==> config.mk <==
export PLATFORM = ihp-sg13g2
export DESIGN_NAME = irq_controller_flat
export DESIGN_NICKNAME = d
export VERILOG_FILES = /design/src/rtl/irq_controller_if.sv /design/src/rtl/irq_controller.sv /design/src/flat_wrapper.sv
export SDC_FILE = /design/constraint.sdc
export NUM_CORES = 1
export LEC_CHECK = 0
export BUFFER_PORTS_ARGS = -buffer_cell sg13g2_buf_2
export CAP_MARGIN = 30
export CELL_PAD_IN_SITES_DETAIL_PLACEMENT = 2
export CELL_PAD_IN_SITES_GLOBAL_PLACEMENT = 2
export CORE_MARGIN = 25
export CORE_UTILIZATION = 24
export DETAILED_ROUTE_END_ITERATION = 8
export PLACE_DENSITY = 0.87
export SLEW_MARGIN = 20
export SYNTH_ARGS = -nofsm -noshare
export SYNTH_HDL_FRONTEND = slang
export SYNTH_SLANG_ARGS = --single-unit
==> constraint.sdc <==
create_clock -name clk -period 1.1 [get_ports clk]
set_input_delay 0.055 -clock clk [delete_from_list [all_inputs] [get_ports clk]]
set_output_delay 0.055 -clock clk [all_outputs]
set_load 0.05 [all_outputs]
==> src/rtl/irq_controller_if.sv <==
// irq_controller_if: interrupt request/acknowledge signals between the pipeline and irq_controller
interface irq_controller_if;
    logic [2:0]  irq_sign;
    logic [2:0]  irq_mask;
    logic        irq_disable;
    logic        irq_ack;
    logic        eret;
    logic        irq_req;
    logic [1:0]  irq_id;
    logic [31:0] irq_vector;
    logic [2:0]  pending;
    logic [2:0]  in_service;

    modport master (
        output irq_sign, irq_mask, irq_disable, irq_ack, eret,
        input  irq_req, irq_id, irq_vector, pending, in_service
    );

    modport slave (
        input  irq_sign, irq_mask, irq_disable, irq_ack, eret,
        output irq_req, irq_id, irq_vector, pending, in_service
    );
endinterface

==> src/rtl/irq_controller.sv <==
// irq_controller: edge-latched, fixed-priority, nesting interrupt source for the CP0 path
module irq_controller #(
    parameter int          SYNC_STAGES = 2,
    parameter logic [31:0] VEC_2       = 32'h0000_0000,
    parameter logic [31:0] VEC_1       = 32'h0000_0600,
    parameter logic [31:0] VEC_0       = 32'h0000_0800
) (
    input logic             clk,
    input logic             rst_n,
    irq_controller_if.slave bus
);
    logic [SYNC_STAGES-1:0][2:0] sync_q;
    logic [2:0] hist_q, pend_q, pend_d, insv_q, insv_d;
    logic [2:0] rise, elig, sel, ret_sel, ack_oh, ret_oh;

    // A line may only preempt when it sits above every line already in service
    always_comb begin
        rise    = sync_q[SYNC_STAGES-1] & ~hist_q;
        elig    = pend_q & bus.irq_mask & {3{~bus.irq_disable}}
                & {~insv_q[2], ~|insv_q[2:1], ~|insv_q};
        sel     = elig[2] ? 3'b100 : elig[1] ? 3'b010 : elig[0] ? 3'b001 : 3'b000;
        ret_sel = insv_q[2] ? 3'b100 : insv_q[1] ? 3'b010 : insv_q[0] ? 3'b001 : 3'b000;
        ack_oh  = {3{bus.irq_ack}} & sel;
        ret_oh  = {3{bus.eret}} & ret_sel;
        pend_d  = (pend_q & ~ack_oh) | rise;
        insv_d  = (insv_q & ~ret_oh) | ack_oh;
    end

    assign bus.irq_req    = |elig;
    assign bus.irq_id     = sel[2] ? 2'd2 : sel[1] ? 2'd1 : 2'd0;
    assign bus.irq_vector = sel[2] ? VEC_2 : sel[1] ? VEC_1 : sel[0] ? VEC_0 : 32'h0;
    assign bus.pending    = pend_q;
    assign bus.in_service = insv_q;

    // Synchronise raw lines, track history for edge detection, update pending and nesting state
    always_ff @(posedge clk or negedge rst_n) begin
        if (!rst_n) begin
            sync_q <= '0;
            hist_q <= '0;
            pend_q <= '0;
            insv_q <= '0;
        end else begin
            sync_q <= {sync_q[SYNC_STAGES-2:0], bus.irq_sign};
            hist_q <= sync_q[SYNC_STAGES-1];
            pend_q <= pend_d;
            insv_q <= insv_d;
        end
    end
endmodule

==> src/flat_wrapper.sv <==
// flat-port wrapper written by rule: the top's interface ports become plain ports
module irq_controller_flat 
#(
    parameter int          SYNC_STAGES = 2,
    parameter logic [31:0] VEC_2       = 32'h0000_0000,
    parameter logic [31:0] VEC_1       = 32'h0000_0600,
    parameter logic [31:0] VEC_0       = 32'h0000_0800
)
  (clk, rst_n, bus_irq_sign, bus_irq_mask, bus_irq_disable, bus_irq_ack, bus_eret, bus_irq_req, bus_irq_id, bus_irq_vector, bus_pending, bus_in_service);
  irq_controller_if bus_i ();
  input logic clk;
  input logic rst_n;
  input wire logic [$bits(bus_i.irq_sign)-1:0] bus_irq_sign;
  input wire logic [$bits(bus_i.irq_mask)-1:0] bus_irq_mask;
  input wire logic [$bits(bus_i.irq_disable)-1:0] bus_irq_disable;
  input wire logic [$bits(bus_i.irq_ack)-1:0] bus_irq_ack;
  input wire logic [$bits(bus_i.eret)-1:0] bus_eret;
  output wire logic [$bits(bus_i.irq_req)-1:0] bus_irq_req;
  output wire logic [$bits(bus_i.irq_id)-1:0] bus_irq_id;
  output wire logic [$bits(bus_i.irq_vector)-1:0] bus_irq_vector;
  output wire logic [$bits(bus_i.pending)-1:0] bus_pending;
  output wire logic [$bits(bus_i.in_service)-1:0] bus_in_service;
  assign bus_i.irq_sign = bus_irq_sign;
  assign bus_i.irq_mask = bus_irq_mask;
  assign bus_i.irq_disable = bus_irq_disable;
  assign bus_i.irq_ack = bus_irq_ack;
  assign bus_i.eret = bus_eret;
  assign bus_irq_req = bus_i.irq_req;
  assign bus_irq_id = bus_i.irq_id;
  assign bus_irq_vector = bus_i.irq_vector;
  assign bus_pending = bus_i.pending;
  assign bus_in_service = bus_i.in_service;
  irq_controller #(.SYNC_STAGES(SYNC_STAGES), .VEC_2(VEC_2), .VEC_1(VEC_1), .VEC_0(VEC_0)) u_core (.clk(clk), .rst_n(rst_n), .bus(bus_i));
endmodule
* After elaboration in Yosys (flattened, before gate mapping)
Index checks and enable logic that the tools add are counted.
** Cells by class
- Reductions and logical operators :: 5
- Bitwise operators :: 15
- Muxes and demuxes :: 11
** Operator list (number)
- $mux W32 :: 2
- $and A3 B3 Y3 :: 8
- $mux W12 :: 1
- $mux W3 :: 4
- $not A3 Y3 :: 3
- $or A3 B3 Y3 :: 2
- $reduce_or A3 Y1 :: 2
- $mux W1 :: 3
- $logic_not A1 Y1 :: 2
- $mux W2 :: 1
- $not A1 Y1 :: 2
- $reduce_or A2 Y1 :: 1
** Storage, ports and cells
- Bits in registers :: 15
- Output and inout bits :: 41
- Input bits :: 11
- Logic and storage cells :: 36

* Longest topological paths before layout
Gate-level depths: netlist (run 1).
- Word-level depth :: 10
- Gate-level depth with buffers :: 4
- Gate-level depth less buffers :: 4

* Least setup slack after synthesis (run 1)
OpenSTA, ideal clock, no wires.
- Kind :: register -> output
- From :: register u_core.pend_q[2] (netlist: u_core.bus.pending[2])
- To :: output bus_irq_vector[10]
- Required time :: 1.045 ns
- Buffers on the path :: 1
- Path slack :: -0.347 ns
- Arrival :: 1.392 ns
- Stages on the path, launching flop included :: 5
- Cell sequence :: dfrbpq_1 nand2_1 nor3_2 nor2_1 buf_1
** On the way
- Longest elaborated chain between the ends :: 6
** RTL lines
- from (decl) :: line irq_controller.sv:13 : logic [2:0] hist_q, pend_q, pend_d, insv_q, insv_d;
- from (signal assigned) :: line irq_controller.sv:45 : pend_q <= pend_d;
- $and A3 B3 Y3 * (2 in series) :: line irq_controller.sv:19 : elig = pend_q & bus.irq_mask & {3{~bus.irq_disable}}
- $and A3 B3 Y3 * :: line irq_controller.sv:20 : & {~insv_q[2], ~|insv_q[2:1], ~|insv_q};
- $mux W3 * :: line irq_controller.sv:21 : sel = elig[2] ? 3'b100 : elig[1] ? 3'b010 : elig[0] ? 3'b001 : 3'b000;
- $mux W32 :: line irq_controller.sv:31 : assign bus.irq_vector = sel[2] ? VEC_2 : sel[1] ? VEC_1 : sel[0] ? VEC_0 : 32'h0;
- $mux W32 * :: line irq_controller.sv:31
- to (decl) :: line flat_wrapper.sv:20 : output wire logic [$bits(bus_i.irq_vector)-1:0] bus_irq_vector;
Every way passes the cells marked *; elsewhere a longest branch is shown, timed or not.

* Worst setup path after layout (run 1)
- From :: register u_core.insv_q[2] (netlist: u_core.bus.in_service[2])
- To :: register u_core.insv_q[0] (netlist: u_core.bus.in_service[0])
** On the way
- Longest elaborated chain between the ends :: 8
- Elaborated cells between the ends (all ways) :: 15
- Classes of those cells :: 4 x mux; 7 x bitwise; 4 x reduce/logical
** RTL lines
- from (decl) :: line irq_controller.sv:13
- from (signal assigned) :: line irq_controller.sv:46 : insv_q <= insv_d;
- $reduce_or A3 Y1 :: line irq_controller.sv:20
- $logic_not A1 Y1 :: line irq_controller.sv:20
- $and A3 B3 Y3 :: line irq_controller.sv:20
- $mux W1 :: line irq_controller.sv:21
- $mux W3 (2 in series) :: line irq_controller.sv:21
- $and A3 B3 Y3 :: line irq_controller.sv:23 : ack_oh = {3{bus.irq_ack}} & sel;
- $or A3 B3 Y3 * :: line irq_controller.sv:26 : insv_d = (insv_q & ~ret_oh) | ack_oh;
- net u_core.insv_d[0] :: line irq_controller.sv:13
The timed path passes the listed nets; every way through them passes the cells marked *.

==> flow_metrics.py, run 1 <==
metrics = {
    "flow_run": {
        "cap_violations": 0,
    },
    "power_and_ir_drop": {
        "vdd_drop_max_uv": 7440,
        "power.density_mw_per_mm2": 861,
        "p_leak_nw": 202,
        "power_mw": 1.42,
    },
    "place": {
        "dp_slack_ns": 0.153,
        "dpl_cell_area_mm2": 0.00144,
        "place_congestion": 0.497,
        "portBuffers": 22,
        "dp_hpwl_mm": 2.82,
        "placed_cells": 97,
    },
    "yosys": {
        "synthCells": 77,
        "synth_area_leaders": "dfrbpq_1, buf_1, inv_1",
        "ys_seq_elements": 15,
        "yosys.area.top_type": "dfrbpq_1",
        "synth.avg_cell_area_um2": 16.1,
        "synth_top_area_share_pct": 59.1,
        "synth_cell_types": 19,
        "yosysWarnings": 1,
        "syn-cell-area_mm2": 0.00124,
        "yosysSeqAreaShare_pct": 59.1,
    },
    "critical_path": {
        "crit_required_ns": 1.16,
        "setup.worst_path.start": "u_core.bus.in_service[2]",
        "arrival_ns": 1.16,
        "cp-end-kind": "register",
        "cp_common_cell": "buf_2",
        "cp_slowest_stage_delay_ns": 0.19,
        "r2r-start": "u_core.bus.in_service[2]",
        "crit_path_start_kind": "register",
        "worstSetupPathType": "reg2reg",
        "worstPathCellList": "nor3_2, nand4_1, buf_2, buf_2, nor4_2, or2_1",
        "crit_slowest_cell": "dfrbpq_2",
        "path_max_fanout": 4,
    },
    "sta": {
        "setup_viol": 0,
        "drv_fanout": 0,
        "timing.final.ws_setup_ns": 0.00376,
        "slew_headroom_pct": 90.1,
        "slew_violations": 0,
        "min_period_ns": 1.10,
        "setup_tns_ns": 0,
        "min_period_over_period_pct": 99.7,
        "worst_pin_slew_ns": 0.248,
        "hold_violations": 0,
        "clock-skew-final_ns": 0.00438,
        "whs_ns": 0.0372,
        "rsz0062_at_grt": "yes",
        "clock.fmax_ghz": 0.912,
    },
    "status": {
        "status": "completed",
    },
    "cells_and_area": {
        "stdcell_count": 115,
        "final_nets": 125,
        "fin_area_mm2": 0.00165,
        "area_growth_pct": 32.7,
        "n_antenna_cell": 0,
        "final_util_pct": 33.9,
        "drive_gt1_share_pct": 33.0,
    },
    "routing": {
        "wl_per_cell_um": 31.0,
        "route.detailed.drc": 0,
        "vias_per_cell": 4.49,
        "dr.pass1.iters": 4,
        "drt-initial-drc-count": 40,
        "vias": 516,
        "ant_nets": 0,
        "routed_wl_mm": 3.57,
    },
    "clock_tree": {
        "cts-root-buf": "buf_4",
        "htree_levels": 2,
        "clock_latency_ns": 0.18,
        "cts_buffers": 5,
        "clk_pin_slew_ns": 0.03,
        "ctsLongestPathBuffers": 2,
        "tritoncts": "done",
        "cts.sinks": 15,
    },
    "die": {
        "start_util_pct": 25.5,
        "die_h_um": 122,
        "coreArea_mm2": 0.00487,
        "die-width_um": 122,
        "rows": 18,
        "pin_count": 52,
        "well_tap_count": 0,
        "die_area_mm2": 0.0149,
    },
    "global_routing": {
        "grt_antenna_before_repair": 0,
        "grt_overflow": 0,
        "grt_max_degree": 9,
        "grt_pass1_wl_mm": 4.66,
        "grt_pass1_vias": 546,
        "grt_usage_pct": 3.18,
    },
    "min_path": {
        "hold_path.startpoint": "bus_eret",
        "min_path_type": "in2reg",
    },
}
## cells in the final DEF (no fill, tap or decap), types with 2 or more instances in the layout
cell type       n
buf_1           8
dfrbpq_2        3
inv_1           8
nand4_1         2
tielo          29
nand2_1         3
nor3_2          3
buf_2          23
o21ai_1         3
buf_4           6
dlygate4sd3_1   3
dfrbpq_1       12
## synth_stat cells (all sizes together)
| cell | instances |
|---|---|
| inv | 7 |
| or2 | 1 |
| a22oi | 1 |
| a21oi | 1 |
| a21o | 1 |
| nor4 | 1 |
| nand3b | 1 |
| and2 | 1 |
| nor2b | 1 |
| nor3 | 3 |
| nand4 | 2 |
| nand2b | 1 |
| buf | 31 |
| nand2 | 4 |
| dfrbpq | 15 |
| tielo | 1 |
| o21ai | 3 |
| nor2 | 2 |
## power breakdown
| group | total [mW] | switching, mW | internal (mW) |
|---|---|---|---|
| combinational | 0.316 | 0.246 | 0.0706 |
| clock | 0.321 | 0.131 | 0.189 |
| sequential | 0.784 | 0.0169 | 0.767 |
## per-layer routing
metal   GRT usage [%]  wire, µm  vias to the layer above
Metal3           3.68      1130                        4
Metal2           9.80      2420                      240
Metal1              -         -                      272
Metal5              0         0                        -
Metal4              0        13                        0
## cell type report
| cell class | instances | area (µm²) |
|---|---|---|
| Clock buffer | 7 | 87.1 |
| Clock inverter | 1 | 5.44 |
| Fill cell | 353 | 3220 |
| Inverter | 7 | 38.1 |
| Multi-Input combinational cell | 23 | 252 |
| Sequential cell | 15 | 740 |
| Tie cell | 29 | 210 |
| Timing Repair Buffer | 33 | 316 |
## cells by family after synthesis
kind of cell	Yosys count	synth area share (%)
AO/OA/AOI/OAI	6	4.81
buffers and inverters	38	21.2
flip-flops	15	59.1
other	1	0.584
AND/OR/NAND/NOR	17	14.3
## registers in the layout, summed over array words and instances (netlist names)
register               cells
u_core.sync_q              6
u_core.bus.in_service      3
u_core.bus.pending         3
u_core.hist_q              3
## final timing paths
kind	cells past startpoint	to	slack, ns
max in group asynchronous	2	u_core.bus.in_service[0]	0.67
max	6	u_core.bus.in_service[0]	0.004
min reg2reg	0	u_core.sync_q[5]	0.20
max reg2reg	6	u_core.bus.in_service[0]	0.004
min in group asynchronous	1	u_core.sync_q[4]	0.12
min	2	u_core.bus.in_service[2]	0.04
## timing repair
action	4_1_cts	5_1_grt
hold endpoints to repair	3	0
setup buffers	2	5
endpoints found under the setup margin	1	4
hold buffers	3	0
pin swaps	1	6
resized for setup	0	5
## critical path, delay by kind of cell (launching register included)
kind / cells / cell delay, ns
AND/OR/NAND/NOR: 4 / 0.58
buffers and inverters: 2 / 0.20
flip-flops: 1 / 0.19
Note: power is estimated with default switching activity, not from simulation.
==> inputs of run 2 (changes only) <==
--- a/config.mk
+++ b/config.mk
@@ -12,6 +12,8 @@
 export CORE_MARGIN = 25
 export CORE_UTILIZATION = 24
 export DETAILED_ROUTE_END_ITERATION = 8
+export HOLD_SLACK_MARGIN = 0.05
+export MAX_ROUTING_LAYER = Metal4
 export PLACE_DENSITY = 0.87
 export SLEW_MARGIN = 20
 export SYNTH_ARGS = -nofsm -noshare
==> run 2 against run 1 <==
Effect of this change: the flow now finishes with violations (setup timing); clock skew hardly changed; cell count grew 0.87%; core utilization increased by 0.52 points; largest cell class unchanged; clock power hardly changed; register-to-register slack worse by 0.04 ns.
==> flow_metrics.py, run 2 (synthesis results as in run 1) <==
metrics = {
    "die": {
        "die_h_um": 122,
        "die_area_mm2": 0.0149,
        "coreArea_mm2": 0.00487,
        "start_util_pct": 25.5,
        "rows": 18,
        "well_tap_count": 0,
        "pin_count": 52,
        "die-width_um": 122,
    },
    "critical_path": {
        "cp-end-kind": "register",
        "crit_slowest_cell": "dfrbpq_2",
        "crit_path_start_kind": "register",
        "arrival_ns": 1.19,
        "worstSetupPathType": "reg2reg",
        "path_max_fanout": 4,
        "worstPathCellList": "nor3_2, nand4_1, buf_2, buf_2, nor4_2, or2_1",
        "cp_slowest_stage_delay_ns": 0.20,
        "crit_required_ns": 1.16,
        "cp_common_cell": "buf_2",
    },
    "sta": {
        "rsz0062_at_grt": "yes",
        "setup_viol": 2,
        "drv_fanout": 0,
        "setup_tns_ns": -0.0509,
        "hold_violations": 0,
        "clock.fmax_ghz": 0.881,
        "worst_pin_slew_ns": 0.247,
        "min_period_over_period_pct": 103,
        "whs_ns": 0.0822,
        "clock-skew-final_ns": 0.00418,
        "timing.final.ws_setup_ns": -0.0357,
        "slew_violations": 0,
        "min_period_ns": 1.14,
        "slew_headroom_pct": 90.2,
    },
    "clock_tree": {
        "clock_latency_ns": 0.18,
        "tritoncts": "done",
        "htree_levels": 2,
        "ctsLongestPathBuffers": 2,
        "clk_pin_slew_ns": 0.04,
        "cts_buffers": 5,
        "cts-root-buf": "buf_4",
        "cts.sinks": 15,
    },
    "cells_and_area": {
        "largest_reg_flops": 6,
        "fin_area_mm2": 0.00167,
        "n_antenna_cell": 0,
        "final_common_cell": "tielo",
        "area_growth_pct": 34.7,
        "fillers": 350,
        "final_cell_mix": "tielo, buf_2, dfrbpq_1",
        "final_util_pct": 34.4,
        "top_register": "u_core.sync_q",
        "final_nets": 126,
        "drive_gt1_share_pct": 32.8,
    },
    "power_and_ir_drop": {
        "vdd_drop_max_uv": 7290,
        "p_leak_nw": 201,
        "power.density_mw_per_mm2": 852,
    },
    "global_routing": {
        "grt_max_degree": 9,
        "grt_antenna_before_repair": 0,
        "grt_pass1_vias": 560,
        "grt_overflow": 0,
        "grt_usage_pct": 4.43,
        "grt_pass1_wl_mm": 4.66,
    },
    "routing": {
        "metal2_length_mm": 2.43,
        "vias": 512,
        "wl_metal3_mm": 1.14,
        "wl_per_cell_um": 30.8,
        "route.detailed.drc": 0,
        "dr.pass1.iters": 2,
        "ant_nets": 0,
        "dr_wl_metal4_um": 8,
        "routed_wl_mm": 3.58,
        "drt-initial-drc-count": 25,
        "vias_per_cell": 4.41,
        "highest_layer": "Metal4",
    },
    "status": {
        "status": "finished, violations left",
        "violations": "setup timing",
    },
    "place": {
        "dp_hpwl_mm": 2.82,
        "dpl_cell_area_mm2": 0.00144,
        "place_congestion": 0.612,
        "portBuffers": 22,
    },
    "min_path": {
        "min_path_type": "in2reg",
    },
    "flow_run": {
        "cap_violations": 0,
    },
}
==> run 2: what timing repair did <==
action / in CTS / in global routing
pin swaps: 1 / 6
setup buffers: 2 / 5
hold buffers: 4 / 0
endpoints found under the setup margin: 1 / 4
hold endpoints to repair: 4 / 0
gates resized for setup: 0 / 6
==> run 2: final cells by class <==
cell class                      instances  area, µm²  area share (%)
Clock buffer                            7       87.1            5.20
Clock inverter                          1       5.44           0.325
Inverter                                7       38.1            2.28
Multi-Input combinational cell         23        252            15.1
Sequential cell                        15        740            44.2
Tie cell                               29        210            12.6
Timing Repair Buffer                   34        341            20.4
==> run 2: worst paths after layout <==
check                                         start  cells after the start                  endpoint  slack (ns)
setup / recovery           u_core.bus.in_service[2]                      6  u_core.bus.in_service[0]       -0.04
hold / removal                          bus_irq_ack                      3  u_core.bus.in_service[1]        0.08
setup reg to reg           u_core.bus.in_service[2]                      6  u_core.bus.in_service[0]       -0.04
hold reg to reg                    u_core.sync_q[0]                      0          u_core.sync_q[3]        0.20
max in group asynchronous                     rst_n                      2  u_core.bus.in_service[0]        0.67
min in group asynchronous                     rst_n                      1          u_core.sync_q[4]        0.12
==> run 2: metrics by stage <==
step	power [mW]	instances	setup slack [ns]
2_1_floorplan	1.03	105	-0.135
3_3_place_gp	1.07	97	0.221
3_5_place_dp	1.07	97	0.153
4_1_cts	1.41	111	0.0734
5_1_grt	1.48	116	-0.109
6_report	1.43	116	-0.0357
==> run 2: where the power goes <==
group	total (mW)	internal (mW)	switching (mW)
combinational	0.322	0.0747	0.247
sequential	0.783	0.767	0.0163
clock	0.322	0.189	0.132
total	1.43	1.03	0.395
==> run 2: critical path: cells and delay by family (launching register included) <==
family | cells | cell delay (ns)
and+or+nand+nor | 4 | 0.62
DFF | 1 | 0.20
buffers and inverters | 2 | 0.21
==> run 2: metal layers <==
metal	vias to the layer above	global-route usage (%)
Metal1	274	-
Metal3	2	3.71
Metal5	-	-
Metal4	0	0
Metal2	236	9.80
